<file path="src/rtl/field_ordering_dup_check_pkg.sv">
// Shared field-ordering definitions: data-word field split, CLOG2 and the
// checker's FSM state type.
`ifndef FO_FIELD_MACROS
`define FO_FIELD_MACROS
`define CLOG2(x) $clog2(x)
`define FO_KEY(word, IW, KW) word[(IW) +: (KW)]
`define FO_INDEX(word, IW) word[(IW)-1:0]
`endif

package field_ordering_dup_check_pkg;

    localparam int FO_INT_WIDTH_DEF   = 32;
    localparam int FO_INDEX_WIDTH_DEF = 13;
    localparam int FO_LIST_LEN_DEF    = 8192;

    typedef enum logic [1:0] {
        ST_IDLE  = 2'd0,
        ST_RUN   = 2'd1,
        ST_FLUSH = 2'd2
    } fod_state_e;

endpackage

</file>
<file path="src/rtl/field_ordering_dup_check_if.sv">
// Bundle of the sorter read port, the permutation stream and the controller
// handshake seen by field_ordering_dup_check.
interface field_ordering_dup_check_if
    import field_ordering_dup_check_pkg::*;
#(
    parameter int INT_WIDTH   = FO_INT_WIDTH_DEF,
    parameter int INDEX_WIDTH = FO_INDEX_WIDTH_DEF,
    parameter int LIST_LEN    = FO_LIST_LEN_DEF
) ();
    localparam int ADDR_W = `CLOG2(LIST_LEN);

    logic                           start;
    logic                           rd_en;
    logic [ADDR_W-1:0]              rd_addr;
    logic [INT_WIDTH+INDEX_WIDTH-1:0] data_in;
    logic [INDEX_WIDTH-1:0]         index_out;
    logic                           index_valid;
    logic                           index_ready;
    logic                           index_last;
    logic                           done;
    logic                           fail;

    modport master (
        input  start, data_in, index_ready,
        output rd_en, rd_addr, index_out, index_valid, index_last, done, fail
    );

    modport slave (
        output start, data_in, index_ready,
        input  rd_en, rd_addr, index_out, index_valid, index_last, done, fail
    );
endinterface

</file>
<file path="src/rtl/field_ordering_dup_check_fifo_2entry.sv">
// Two-entry FIFO with a registered head; flush empties it in one cycle.
module fifo_2entry
    import field_ordering_dup_check_pkg::*;
#(
    parameter int WIDTH = 8
) (
    input  logic             clk,
    input  logic             rst_n,
    input  logic             push,
    input  logic             pop,
    input  logic             flush,
    input  logic [WIDTH-1:0] din,
    output logic [WIDTH-1:0] head,
    output logic             head_valid,
    output logic [1:0]       count
);
    logic [WIDTH-1:0] slot0_q, slot0_d;
    logic [WIDTH-1:0] slot1_q, slot1_d;
    logic [1:0]       count_q, count_d;

    always_comb begin
        slot0_d = slot0_q;
        slot1_d = slot1_q;
        count_d = count_q;
        if (flush) begin
            count_d = 2'd0;
        end else begin
            case (count_q)
                2'd0: begin
                    if (push) begin
                        slot0_d = din;
                        count_d = 2'd1;
                    end
                end
                2'd1: begin
                    if (push && pop) begin
                        slot0_d = din;
                    end else if (pop) begin
                        count_d = 2'd0;
                    end else if (push) begin
                        slot1_d = din;
                        count_d = 2'd2;
                    end
                end
                default: begin
                    // Full: a push is only legal together with a pop.
                    if (pop) begin
                        slot0_d = slot1_q;
                        if (push) begin
                            slot1_d = din;
                        end else begin
                            count_d = 2'd1;
                        end
                    end
                end
            endcase
        end
    end

    always_ff @(posedge clk) begin
        if (!rst_n) begin
            slot0_q <= '0;
            slot1_q <= '0;
            count_q <= 2'd0;
        end else begin
            slot0_q <= slot0_d;
            slot1_q <= slot1_d;
            count_q <= count_d;
        end
    end

    assign head       = slot0_q;
    assign head_valid = (count_q != 2'd0);
    assign count      = count_q;
endmodule

</file>
<file path="src/rtl/field_ordering_dup_check.sv">
// Streams the sorted {key, index} list out of merge_sort, aborts on equal
// adjacent keys and otherwise emits the indices as the permutation stream.
module field_ordering_dup_check
    import field_ordering_dup_check_pkg::*;
#(
    parameter int INT_WIDTH   = FO_INT_WIDTH_DEF,
    parameter int INDEX_WIDTH = FO_INDEX_WIDTH_DEF,
    parameter int LIST_LEN    = FO_LIST_LEN_DEF
) (
    input  logic clk,
    input  logic rst_n,
    field_ordering_dup_check_if.master bus
);
    localparam int ADDR_W  = `CLOG2(LIST_LEN);
    localparam int PTR_W   = ADDR_W + 1;
    localparam int ENTRY_W = INDEX_WIDTH + 1;

    fod_state_e             state_q, state_d;
    logic [PTR_W-1:0]       rd_ptr_q, rd_ptr_d;
    logic                   inflight_q, inflight_d;
    logic                   ret_last_q, ret_last_d;
    logic [INT_WIDTH-1:0]   prev_int_q, prev_int_d;
    logic                   prev_valid_q, prev_valid_d;
    logic                   fail_q, fail_d;
    logic                   done_q, done_d;

    logic [INT_WIDTH-1:0]   key_in;
    logic [INDEX_WIDTH-1:0] idx_in;
    logic                   running;
    logic                   dup;
    logic                   rd_issue;
    logic [2:0]             occ;
    logic [2:0]             occ_lim;

    logic                   fifo_push;
    logic                   fifo_pop;
    logic [ENTRY_W-1:0]     fifo_din;
    logic [ENTRY_W-1:0]     fifo_head;
    logic                   fifo_valid;
    logic [1:0]             fifo_count;
    logic                   out_valid;

    assign key_in  = `FO_KEY(bus.data_in, INDEX_WIDTH, INT_WIDTH);
    assign idx_in  = `FO_INDEX(bus.data_in, INDEX_WIDTH);
    assign running = (state_q == ST_RUN);

    // A duplicate suppresses the head in the same cycle so the word before it is never emitted either.
    assign dup       = running && inflight_q && prev_valid_q && (key_in == prev_int_q);
    assign out_valid = fifo_valid && !dup;
    assign fifo_pop  = out_valid && bus.index_ready;
    assign fifo_push = running && inflight_q && !dup;
    assign fifo_din  = {idx_in, ret_last_q};

    // FIFO slots plus the outstanding read may never exceed two.
    assign occ      = {1'b0, fifo_count} + {2'b00, inflight_q};
    assign occ_lim  = 3'd2 + {2'b00, fifo_pop};
    assign rd_issue = running && !dup && (rd_ptr_q < PTR_W'(LIST_LEN)) && (occ < occ_lim);

    fifo_2entry #(.WIDTH(ENTRY_W)) u_fifo (
        .clk        (clk),
        .rst_n      (rst_n),
        .push       (fifo_push),
        .pop        (fifo_pop),
        .flush      (dup),
        .din        (fifo_din),
        .head       (fifo_head),
        .head_valid (fifo_valid),
        .count      (fifo_count)
    );

    always_comb begin
        state_d      = state_q;
        rd_ptr_d     = rd_ptr_q;
        inflight_d   = inflight_q;
        ret_last_d   = ret_last_q;
        prev_int_d   = prev_int_q;
        prev_valid_d = prev_valid_q;
        fail_d       = fail_q;
        done_d       = 1'b0;
        case (state_q)
            ST_IDLE: begin
                if (bus.start) begin
                    fail_d       = 1'b0;
                    rd_ptr_d     = '0;
                    inflight_d   = 1'b0;
                    prev_valid_d = 1'b0;
                    state_d      = ST_RUN;
                end
            end
            ST_RUN: begin
                inflight_d = rd_issue;
                if (rd_issue) begin
                    rd_ptr_d   = rd_ptr_q + 1'b1;
                    ret_last_d = (rd_ptr_q == PTR_W'(LIST_LEN - 1));
                end
                if (dup) begin
                    fail_d  = 1'b1;
                    done_d  = 1'b1;
                    state_d = ST_IDLE;
                end else if (inflight_q) begin
                    prev_int_d   = key_in;
                    prev_valid_d = 1'b1;
                end
                if (fifo_pop && fifo_head[0]) begin
                    done_d  = 1'b1;
                    state_d = ST_FLUSH;
                end
            end
            default: begin
                state_d = ST_IDLE;
            end
        endcase
    end

    always_ff @(posedge clk) begin
        if (!rst_n) begin
            state_q      <= ST_IDLE;
            rd_ptr_q     <= '0;
            inflight_q   <= 1'b0;
            ret_last_q   <= 1'b0;
            prev_valid_q <= 1'b0;
            fail_q       <= 1'b0;
            done_q       <= 1'b0;
        end else begin
            state_q      <= state_d;
            rd_ptr_q     <= rd_ptr_d;
            inflight_q   <= inflight_d;
            ret_last_q   <= ret_last_d;
            prev_valid_q <= prev_valid_d;
            fail_q       <= fail_d;
            done_q       <= done_d;
        end
    end

    always_ff @(posedge clk) begin
        prev_int_q <= prev_int_d;
    end

    assign bus.rd_en       = rd_issue;
    assign bus.rd_addr     = rd_ptr_q[ADDR_W-1:0];
    assign bus.index_out   = fifo_head[ENTRY_W-1:1];
    assign bus.index_valid = out_valid;
    assign bus.index_last  = fifo_head[0] && out_valid;
    assign bus.done        = done_q;
    assign bus.fail        = fail_q;
endmodule

</file>
<file path="src/flat_wrapper.sv">
// flat-port wrapper written by rule: the top's interface ports become plain ports
module field_ordering_dup_check_flat import field_ordering_dup_check_pkg::*;
#(
    parameter int INT_WIDTH   = FO_INT_WIDTH_DEF,
    parameter int INDEX_WIDTH = FO_INDEX_WIDTH_DEF,
    parameter int LIST_LEN    = FO_LIST_LEN_DEF
)
  (clk, rst_n, bus_start, bus_data_in, bus_index_ready, bus_rd_en, bus_rd_addr, bus_index_out, bus_index_valid, bus_index_last, bus_done, bus_fail);
  field_ordering_dup_check_if #(.INT_WIDTH(INT_WIDTH), .INDEX_WIDTH(INDEX_WIDTH), .LIST_LEN(LIST_LEN)) bus_i ();
  input  logic clk;
  input  logic rst_n;
  input wire logic [$bits(bus_i.start)-1:0] bus_start;
  input wire logic [$bits(bus_i.data_in)-1:0] bus_data_in;
  input wire logic [$bits(bus_i.index_ready)-1:0] bus_index_ready;
  output wire logic [$bits(bus_i.rd_en)-1:0] bus_rd_en;
  output wire logic [$bits(bus_i.rd_addr)-1:0] bus_rd_addr;
  output wire logic [$bits(bus_i.index_out)-1:0] bus_index_out;
  output wire logic [$bits(bus_i.index_valid)-1:0] bus_index_valid;
  output wire logic [$bits(bus_i.index_last)-1:0] bus_index_last;
  output wire logic [$bits(bus_i.done)-1:0] bus_done;
  output wire logic [$bits(bus_i.fail)-1:0] bus_fail;
  assign bus_i.start = bus_start;
  assign bus_i.data_in = bus_data_in;
  assign bus_i.index_ready = bus_index_ready;
  assign bus_rd_en = bus_i.rd_en;
  assign bus_rd_addr = bus_i.rd_addr;
  assign bus_index_out = bus_i.index_out;
  assign bus_index_valid = bus_i.index_valid;
  assign bus_index_last = bus_i.index_last;
  assign bus_done = bus_i.done;
  assign bus_fail = bus_i.fail;
  field_ordering_dup_check #(.INT_WIDTH(INT_WIDTH), .INDEX_WIDTH(INDEX_WIDTH), .LIST_LEN(LIST_LEN)) u_core (.clk(clk), .rst_n(rst_n), .bus(bus_i));
endmodule
</file>
<file path="config.mk">
export PLATFORM = asap7
export DESIGN_NAME = field_ordering_dup_check_flat
export DESIGN_NICKNAME = d
export VERILOG_FILES = /design/src/rtl/field_ordering_dup_check_pkg.sv /design/src/rtl/field_ordering_dup_check_if.sv /design/src/rtl/field_ordering_dup_check_fifo_2entry.sv /design/src/rtl/field_ordering_dup_check.sv /design/src/flat_wrapper.sv
export SDC_FILE = /design/constraint.sdc
export NUM_CORES = 1
export LEC_CHECK = 0
export BUFFER_PORTS_ARGS = -buffer_cell BUFx2_ASAP7_75t_R
export CAP_MARGIN = 20
export CORE_MARGIN = 1
export CORE_UTILIZATION = 23
export CORNER = BC
export DETAILED_ROUTE_END_ITERATION = 12
export SLEW_MARGIN = 25
export SYNTH_ARGS = -nofsm -noshare
export SYNTH_HDL_FRONTEND = slang
export SYNTH_SLANG_ARGS = --single-unit
</file>
<file path="constraint.sdc">
# times in ps, capacitances in fF
create_clock -name clk -period 230 [get_ports clk]
set_clock_uncertainty 10 [all_clocks]
set_input_delay 34.5 -clock clk [delete_from_list [all_inputs] [get_ports clk]]
set_output_delay 34.5 -clock clk [all_outputs]
set_load 5 [all_outputs]
</file>
* Word-level counts from Yosys, hierarchy flattened *
Cells that the tools add are included.
Widths: inputs -> output; s select.

operators by class
  add/subtract/negate cells = 3
  $lt $le $gt $ge = 2
  eq/ne operators = 16
  mux-type cells = 32
  bitwise gates (word level) = 3
  reduce and logical (&&, ||, !) cells = 31

operator list
  cell                   count
  $mux 14                9
  $pmux 14 s2            3
  $eq 32x32->1           1
  $mux 2                 9
  $ne 2x2->1 const B     8
  $add 14x1->14 const B  1
  $eq 14x13->1 const B   1
  $lt 14x14->1 const B   1
  $logic_and 1x1->1      12
  $reduce_and 5->1       2
  $reduce_and 3->1       3
  $pmux 2 s2             2
  $reduce_and 2->1       4
  $reduce_and 4->1       2
  $mux 1                 6
  $pmux 1 s2             3
  $reduce_bool 2->1      3
  $eq 2x1->1 const B     2
  $logic_not 2->1        2
  $add 2x1->3            1
  $add 2x1->3 const A    1
  $lt 3x3->1             1
  $ne 3x1->1 const B     1
  $ne 3x2->1 const B     1
  other kinds (6)        8

word-level totals
  register bits after elaboration = 83
  input bits = 49
  output and inout bits = 31
  word-level logic and storage cells = 98

* Depth between registers and ports, before layout *
Gate-level depths: netlist of the first run.

  depth in word-level cells = 12
  depth in mapped cells = 9
  mapped depth without buffers = 8

* Modules after synthesis *
A second synthesis of the first run with hierarchy kept.

unflattened totals
  cell total of the unflattened synthesis = 514
  area, all modules = 63.933 um^2

modules (own cells, without submodules)
  module                    times used  cells an instance  area an instance (um^2)  seq. area each (um^2)
  field_ordering_dup_check  1           354                43.405                   15.455
  fifo_2entry               1           160                20.529                   8.748

* Least setup slack after synthesis of the first run *
OpenSTA, ideal clock, no wires.

  path kind = reg-to-output
  from = register u_core.prev_int_q[14]
  to = output port bus_index_last
  arrival time = 208.1 ps
  required time = 185.5 ps
  path slack = -22.6 ps
  cell stages (with the launch flop) = 8
  buffers on the path = 0
  cells stage by stage = DFFHQNx1 OA22x2 AND5x1 AND4x1 AND5x2 INVx1 AND2x2 AND2x2

on the way
  word-level cells in the longest chain between the ends = 5

RTL lines
  element                 line                             text
  start, declared         field_ordering_dup_check.sv:22   logic [INT_WIDTH-1:0] prev_int_q, prev_int_d;
  start signal, assigned  field_ordering_dup_check.sv:136  prev_int_q <= prev_int_d;
  $eq 32x32->1            field_ordering_dup_check.sv:48   assign dup = running && inflight_q && prev_valid_q && (key_in == prev_int_q);
  $logic_and 1x1->1       field_ordering_dup_check.sv:48
  $logic_not 1->1         field_ordering_dup_check.sv:49   assign out_valid = fifo_valid && !dup;
  $logic_and 1x1->1       field_ordering_dup_check.sv:49
  via bus_index_valid     flat_wrapper.sv:18               output wire logic [$bits(bus_i.index_valid)-1:0] bus_index_valid;
  $logic_and 1x1->1       field_ordering_dup_check.sv:143  assign bus.index_last = fifo_head[0] && out_valid;
  end, declared           flat_wrapper.sv:19               output wire logic [$bits(bus_i.index_last)-1:0] bus_index_last;

The timed path passes the listed nets, and every way through them passes these cells.

* Final worst setup path of the first run *
  from = register u_core.prev_int_q[25]
  to = output port bus_index_valid

on the way
  word-level cells in the longest chain between the ends = 4

RTL lines
  element            line
  $eq 32x32->1       field_ordering_dup_check.sv:48
  $logic_and 1x1->1  field_ordering_dup_check.sv:48
  $logic_not 1->1    field_ordering_dup_check.sv:49
  $logic_and 1x1->1  field_ordering_dup_check.sv:49
  end, declared      flat_wrapper.sv:18

No other way between the ends.

==> results of run 1 <==
cell usage after synthesis:
cell      count  area share [%]
AO22x1       14             2.9
OA22x2        1            0.23
INVx2         1           0.092
DFFHQNx1     83              38
OR4x1         2            0.32
AOI22x1       2            0.46
AO32x1        4            0.74
AO221x1       4            0.92
OAI21x1       4            0.74
NOR2x1       38             5.3
NAND2x1      22             3.0
OR2x2         8             1.1
OA21x2       32             5.2
XOR2x1       12             3.3
BUFx2        45             5.2
AND5x2        1            0.46
BUFx4f        2            0.37
AND4x1        9             1.5
OA211x2      19             3.5
OR3x1         7            0.97
AOI211x1      1            0.28
OR5x1         1            0.18
AND5x1        5            0.92
AND2x2       23             3.2
AND3x1       14             1.9
BUFx6f        1            0.23
AOI21x1       3            0.55
XOR2x2       13             3.3
BUFx12f       1            0.41
INVx1        56             3.9
BUFx3         6            0.83
AO21x1       69             9.5
XNOR2x2       1            0.25
worst paths after layout:
kind                      endpoint  cells after the start  slack [ps]
max                bus_index_valid                      8         -67
min          u_core.prev_int_q[28]                      3           2
max reg2reg  u_core.prev_int_q[20]                     11         -43
min reg2reg     u_core.rd_ptr_q[5]                      2          37
kinds of logic after synthesis:
logic type,Yosys count
xor gates and xnor gates,26
DFF,83
buffers and inverters,112
AOI/OAI and AO/OA,153
and+or+nand+nor,130
layer usage:
metal / GRT usage, % / wire (um)
M2: 11.80 / 602
M3: 9.213 / 624
M4: 1.705 / 102
M5: 1.762 / 57
M6: 0 / 0
M7: 0 / 0
worst max-delay path, cell delays in order (launching register included):
cell and delay (ps):
DFFHQNx1 46, XOR2x1 18, AND4x1 22, AND5x1 29
AND5x2 37, INVx2 9, AND2x4 15, BUFx3 13
BUFx6f 13
sequential cells by signal, indices dropped and copies added (netlist names), 2 cells and up:
register,count
u_core.prev_int_q,32
u_core.rd_ptr_q,14
u_core.state_q,2
u_core.u_fifo.count,2
u_core.u_fifo.head,14
u_core.u_fifo.slot1_q,14
cell type report:
| class | count | area share, % |
|---|---|---|
| Clock buffer | 10 | 1.379 |
| Clock inverter | 4 | 0.3839 |
| Inverter | 57 | 3.037 |
| Multi-Input combinational cell | 310 | 41.08 |
| Sequential cell | 83 | 28.97 |
| Tap cell | 122 | 4.258 |
| Timing Repair Buffer | 194 | 20.89 |
report_power, final:
group	switching, mW	leakage [nW]	internal [mW]
sequential	0.0661	13.4	0.674
combinational	0.195	43.8	0.336
clock	0.199	1.14	0.133
total	0.460	58.3	1.14
per-stage QoR:
| stage | cell area (um^2) | hold slack, ps | power, mW |
|---|---|---|---|
| 6_report | 83.54 | 1.532 | 1.604 |
| 5_1_grt | 83.54 | 0.1249 | 1.650 |
| 4_1_cts | 82.26 | 0.006412 | 1.584 |
| 3_5_place_dp | 74.64 | 37.47 | 1.228 |
| 3_3_place_gp | 74.64 | 36.23 | 1.226 |
| 2_1_floorplan | 63.71 | 26.16 | 1.075 |
repair_timing:
| item | in CTS | in global routing |
|---|---|---|
| endpoints found under the setup margin | 80 | 80 |
| gates cloned | 11 | 0 |
| hold buffers | 31 | 2 |
| resized for setup | 70 | 24 |
| hold endpoints to repair | 30 | 2 |
| setup buffers | 9 | 3 |
| pin swaps | 16 | 25 |
==> impl_metrics.json, run 1 <==
{
  "synth_seq_cells": 83,
  "power_density_nw_per_um2": 19190,
  "regToRegStartpoint": "u_core.prev_int_q[1]",
  "crit_start": "u_core.prev_int_q[25]",
  "syn-cell-area_um2": 63.25,
  "fin_nets": 704,
  "clock_latency_ps": 49,
  "grt_max_degree": 65,
  "arrival_ps": 252,
  "hpwl_um": 968.7,
  "synthXorXnorAreaFrac_pct": 6.870,
  "synth-simple-area-share_pct": 18.83,
  "drive_gt1_share_pct": 53.34,
  "hold_viol_final": 0,
  "cts.htree.levels": 3,
  "relSlewSlack_pct": 73.71,
  "drv_cap": 0,
  "row_count": 61,
  "die-area_um2": 345.3,
  "yosys_warnings": 1,
  "final_common_cell": "BUFx2",
  "min_period_ps": 296.5,
  "clock_path_buffers": 2,
  "cp_max_fo": 6,
  "final_util_pct": 30.70,
  "synth_adder_area_share_pct": 0,
  "diodes": 0,
  "start_util_pct": 23.24,
  "first_pass_iters": 4,
  "routed_via_density": 6.072,
  "final_max_slew_viol_count": 0,
  "ant_nets": 0,
  "synth_cells": 504,
  "grt_pass1_vias": 4684,
  "fmax_mhz": 3373,
  "cts.sinks": 83,
  "cp-start-kind": "register",
  "final_cell_mix": "BUFx2, DFFHQNx1, AO21x1",
  "final-instance-count-excl-fill": 780,
  "nFillCells": 1276,
  "place_inst": 715,
  "place_congestion": 0.5364,
  "grt_pass1_wl_um": 2229,
  "coreArea_um2": 272.2,
  "numCtsBuffers": 9,
  "worst_slack_ps": -66.50,
  "avgRoutedWirePerCell_um": 1.777,
  "regArea_um2": 24.20,
  "syn_to_final_growth_pct": 32.09,
  "cp_data_required_time_ps": 186,
  "hold_path.class": "in -> reg",
  "tns_ps": -2248,
  "ir_drop_mv": 5.042,
  "ios": 80,
  "grt_usage_pct": 4.980,
  "min_period_over_period_pct": 128.9,
  "worst_pin_slew_ps": 84.14,
  "path_clk_slew_ps": 19,
  "cts_root_buffer": "BUFx4",
  "synth_compound_area_share_pct": 25.03,
  "port_buffers": 79,
  "violations": "setup timing",
  "ys_types": 33,
  "multi_input_area_um2": 34.32,
  "finalWirelength_um": 1386,
  "setup_viol": 79,
  "first_iter_violations": 86,
  "grt_setup_unrepaired": "true",
  "holdCritStartpoint": "bus_data_in[41]",
  "status": "complete, but fails checks",
  "synth.avg_cell_area_um2": 0.1255,
  "drcViolationCount": 0,
  "endpoint_kind": "output pin",
  "worstSetupPathType": "reg -> out",
  "vias": 4736,
  "leakagePower_nw": 58.33,
  "grt.overflow.total": 0,
  "syn_nets": 553,
  "yosysSeqAreaShare_pct": 38.27,
  "die_h_um": 18.58,
  "synth_comb_area_leader": "compound AO/OA/AOI/OAI gates",
  "die_w_um": 18.58,
  "post-place-ws_ps": -36.91,
  "cts_tree": "done"
}
Note: power is estimated with default switching activity, not from simulation.
==> run 2: changes to the inputs <==
--- a/config.mk
+++ b/config.mk
@@ -11,6 +11,7 @@
 export CORE_UTILIZATION = 23
 export CORNER = BC
 export DETAILED_ROUTE_END_ITERATION = 12
+export REMOVE_ABC_BUFFERS = 1
 export SLEW_MARGIN = 25
 export SYNTH_ARGS = -nofsm -noshare
 export SYNTH_HDL_FRONTEND = slang
==> impl_metrics.json, run 2 (synthesized netlist as in run 1, its figures left out) <==
{
  "status": "complete, but fails checks",
  "violations": "setup timing",
  "relSlewSlack_pct": 75.49,
  "grt.overflow.total": 0,
  "power_density_nw_per_um2": 20180,
  "drcViolationCount": 0,
  "numCtsBuffers": 9,
  "grt_pass1_wl_um": 2277,
  "place_congestion": 0.5221,
  "path_clk_slew_ps": 21,
  "finalWirelength_um": 1447,
  "die_w_um": 18.58,
  "wl_m4_um": 119,
  "regMostFlops": "u_core.prev_int_q",
  "min_period_ps": 306.5,
  "endpoint_kind": "output pin",
  "final_common_cell": "BUFx2",
  "grt_pass1_vias": 4665,
  "final_cell_mix": "BUFx2, DFFHQNx1, AO21x1",
  "finalPower_mw": 1.744,
  "grt_usage_pct": 5.232,
  "wl_m2_um": 600,
  "hold_depth": 3,
  "cts.sinks": 83,
  "hold_path.class": "in -> reg",
  "coreArea_um2": 272.2,
  "fin_nets": 733,
  "worst_pin_slew_ps": 78.43,
  "stdcell_area_um2": 86.42,
  "die_h_um": 18.58,
  "die-area_um2": 345.3,
  "first_pass_iters": 4,
  "vias": 4897,
  "dr_wl_m3_um": 677,
  "hpwl_um": 925.3,
  "setup_viol": 80,
  "ant_nets": 0,
  "post-place-ws_ps": -36.93,
  "leakagePower_nw": 60.59,
  "min_period_over_period_pct": 133.2,
  "drive_gt1_share_pct": 54.72,
  "avgRoutedWirePerCell_um": 1.784,
  "dpl_cell_area_um2": 73.66,
  "final_max_slew_viol_count": 0,
  "routed_via_density": 6.038,
  "place_inst": 706,
  "largest_reg_flops": 32,
  "ios": 80,
  "first_iter_violations": 59,
  "arrival_ps": 262,
  "cp-start-kind": "register",
  "cp_max_fo": 6,
  "fmax_mhz": 3263,
  "hold_viol_final": 0,
  "r2r_cells": 10,
  "worst_slack_ps": -76.47,
  "cts_tree": "done",
  "clock_path_buffers": 2,
  "start_util_pct": 23.24,
  "row_count": 61,
  "grt_setup_unrepaired": "true",
  "final-instance-count-excl-fill": 811,
  "diodes": 0,
  "grt_max_degree": 54,
  "port_buffers": 79,
  "ir_drop_mv": 4.508,
  "worstSetupPathType": "reg -> out",
  "syn_to_final_growth_pct": 36.63,
  "cp_data_required_time_ps": 186,
  "drv_cap": 0,
  "cts_root_buffer": "BUFx4",
  "clock_latency_ps": 49,
  "cts.htree.levels": 3
}
[run 2: changes by cell type in the layout (fill, tap and decap cells not counted), moves of 2 or more]
cell | previous run | this run
BUFx6f | 29 | 23
BUFx2 | 109 | 143
AND2x2 | 18 | 20
AND2x4 | 5 | 3
BUFx12f | 2 | 6
NOR2x2 | 28 | 21
NOR2x1 | 11 | 17
BUFx24 | 0 | 2
BUFx3 | 53 | 50
[run 2: what timing repair did]
action	CTS	global route
gates resized for setup	78	18
hold buffers	60	7
setup buffers	12	6
pin swaps	17	8
endpoints found under the setup margin	80	80
gates cloned	10	0
endpoints found under the hold margin	32	7
[run 2: stage by stage]
stage	TNS [ps]	hold WS (ps)	utilization (%)
2_1_floorplan	-7528	23.96	-
3_3_place_gp	-2153	37.15	27.07
3_5_place_dp	-2215	37.21	27.07
4_1_cts	-2099	0.03296	31.25
5_1_grt	-2960	0.02930	31.75
6_report	-2480	3.336	31.75
[run 2: critical path: stages (launching register included)]
cell and delay [ps]:
DFFHQNx1 47, XOR2x1 18, AND4x1 23, AND5x1 29, AND5x2 38, BUFx3 17
OR2x2 16, INVx2 7, BUFx6f 14
[run 2: cell type report]
| class | count | area (um^2) |
|---|---|---|
| inverter | 57 | 2.522 |
| tap | 122 | 3.558 |
| fill | 1254 | 185.7 |
| timing repair buffer | 224 | 19.96 |
| clock inverter | 4 | 0.2916 |
| multi-input combinational | 309 | 33.85 |
| sequential | 83 | 24.20 |
| clock buffer | 12 | 2.027 |
[run 2: worst paths after layout]
kind	from	to	slack, ps
worst max-delay path	u_core.prev_int_q[20]	bus_rd_en	-76
worst min register to register	u_core.rd_ptr_q[5]	u_core.rd_ptr_q[5]	37
worst min-delay path	bus_data_in[12]	u_core.u_fifo.slot1_q[13]	3
worst max register to register	u_core.prev_int_q[20]	u_core.prev_int_q[17]	-46
[run 2: power by group]
group	internal (mW)	switching (mW)	total [mW]	leakage, nW
Sequential	0.673	0.0654	0.739	13.4
Clock	0.247	0.213	0.460	2.02
Combinational	0.351	0.194	0.544	45.2
Total	1.27	0.472	1.74	60.6
[run 2: routing by layer]
metal / track usage [%] / vias to the layer above / part of all wire (%)
M7: 0 / - / 0
M6: 0 / 0 / 0
M5: 1.703 / 0 / 3.5
M4: 2.228 / 46 / 8.2
M3: 10.06 / 203 / 47
M2: 11.68 / 2632 / 41
M1: - / 2016 / -
==> run 3: changes to the inputs <==
--- a/config.mk
+++ b/config.mk
@@ -10,6 +10,7 @@
 export CORE_MARGIN = 1
 export CORE_UTILIZATION = 23
 export CORNER = BC
+export CTS_BUF_LIST = BUFx2_ASAP7_75t_R BUFx4_ASAP7_75t_R BUFx8_ASAP7_75t_R
 export DETAILED_ROUTE_END_ITERATION = 12
 export REMOVE_ABC_BUFFERS = 1
 export SLEW_MARGIN = 25
==> impl_metrics.json, run 3 (synthesized netlist as in run 1, its figures left out) <==
{
  "finalWirelength_um": 1436,
  "min_period_ps": 307.6,
  "setup_viol": 80,
  "worstSetupPathType": "reg -> out",
  "final_cell_mix": "BUFx2, DFFHQNx1, AO21x1",
  "numCtsBuffers": 9,
  "holdWs_ps": 3.226,
  "routed_via_density": 5.994,
  "cts_root_buffer": "BUFx4",
  "finalPower_mw": 1.612,
  "hold_viol_final": 0,
  "diodes": 0,
  "path_clk_slew_ps": 21,
  "ant_nets": 0,
  "cp_max_fo": 7,
  "final_util_pct": 31.46,
  "combPwrFrac_pct": 33.9,
  "arrival_ps": 263,
  "p_switching_mw": 0.4746,
  "final_common_cell": "BUFx2",
  "grt.overflow.total": 0,
  "clock_path_buffers": 2,
  "hpwl_um": 925.3,
  "drive_gt1_share_pct": 54.88,
  "drcViolationCount": 0,
  "cts.sinks": 83,
  "cp-start-kind": "register",
  "endpoint_kind": "output pin",
  "power_density_nw_per_um2": 18820,
  "worst_slack_ps": -77.60,
  "stdcell_area_um2": 85.63,
  "vias": 4849,
  "die_h_um": 18.58,
  "cts_tree": "done",
  "grt_pass1_wl_um": 2249,
  "leakagePower_nw": 59.71,
  "place_congestion": 0.5221,
  "grt_setup_unrepaired": "true",
  "pwr-share-seq_pct": 45.9,
  "clock_latency_ps": 49,
  "p_clk_share_pct": 20.2,
  "cts.htree.levels": 3,
  "fmax_mhz": 3251,
  "port_buffers": 79,
  "syn_to_final_growth_pct": 35.38,
  "coreArea_um2": 272.2,
  "multi_input_area_um2": 33.88,
  "grt_max_degree": 54,
  "fin_nets": 731,
  "final_max_slew_viol_count": 0,
  "status": "complete, but fails checks",
  "violations": "setup timing",
  "grt_pass1_vias": 4612,
  "die_w_um": 18.58,
  "regArea_um2": 24.20,
  "grt_usage_pct": 5.172,
  "die-area_um2": 345.3,
  "nFillCells": 1255,
  "ios": 80,
  "worst_pin_slew_ps": 79.04,
  "largest_reg_flops": 32,
  "regMostFlops": "u_core.prev_int_q",
  "first_iter_violations": 53,
  "relSlewSlack_pct": 75.30,
  "avgRoutedWirePerCell_um": 1.775,
  "drv_cap": 0,
  "hold_path.class": "in -> reg",
  "row_count": 61,
  "first_pass_iters": 4,
  "dpl_cell_area_um2": 73.66,
  "start_util_pct": 23.24,
  "ir_drop_mv": 3.958,
  "cp_data_required_time_ps": 186,
  "min_period_over_period_pct": 133.7,
  "p_sw_share_pct": 29.45,
  "tns_ps": -2420,
  "intPower_mw": 1.137
}
## run 3: power by group through the flow
| stage | registers [mW] | clock network, mW | logic [mW] |
|---|---|---|---|
| after global placement | 0.760 | 0 | 0.449 |
| after detailed placement | 0.760 | 0 | 0.451 |
| final | 0.740 | 0.325 | 0.547 |
| after CTS | 0.741 | 0.333 | 0.521 |
| after floorplan | 0.766 | 0 | 0.289 |
| after global routing | 0.746 | 0.347 | 0.569 |
## run 3: cell type report
cell class,instances,share of cell area [%]
timing repair buffer,222,23.38
clock buffer,9,1.073
clock inverter,7,0.6130
multi-input combinational,309,39.57
inverter,57,2.946
tap,122,4.155
sequential,83,28.26
## run 3: critical path, cell delays in order, from the launching register on
cell      delay [ps]
DFFHQNx1          43
XOR2x2            27
AND4x1            23
AND5x1            28
AND5x2            35
BUFx3             17
OR2x2             16
INVx2              7
BUFx6f            14
## run 3: metal layers
metal / part of all wire [%] / routed length (um) / GRT usage (%)
M4: 8.8 / 127 / 2.228
M6: 0 / 0 / 0
M2: 41 / 587 / 11.64
M5: 3.5 / 50 / 1.703
M7: 0 / 0 / 0
M3: 47 / 670 / 9.825
## run 3: what timing repair did
item                                    CTS  global route
hold buffers                             59             8
setup buffers                             9             6
endpoints found under the setup margin   80            80
hold endpoints to repair                 32             8
pin swaps                                16             6
gates resized for setup                  73            16
cloned                                    9             0
## run 3: final timing paths
kind / from / to / slack, ps / cells past startpoint
max: u_core.prev_int_q[5] / bus_rd_en / -78 / 8
min: bus_data_in[12] / u_core.u_fifo.slot1_q[13] / 3 / 3
max reg2reg: u_core.prev_int_q[5] / u_core.prev_int_q[17] / -44 / 10
min reg2reg: u_core.rd_ptr_q[5] / u_core.rd_ptr_q[5] / 37 / 2
## run 3: stage by stage
stage	setup slack (ps)	cells
after global routing	-87.01	809
after CTS	-82.70	797
after detailed placement	-36.93	706
after floorplan	-159.9	449
final	-77.60	809
after global placement	-36.30	706
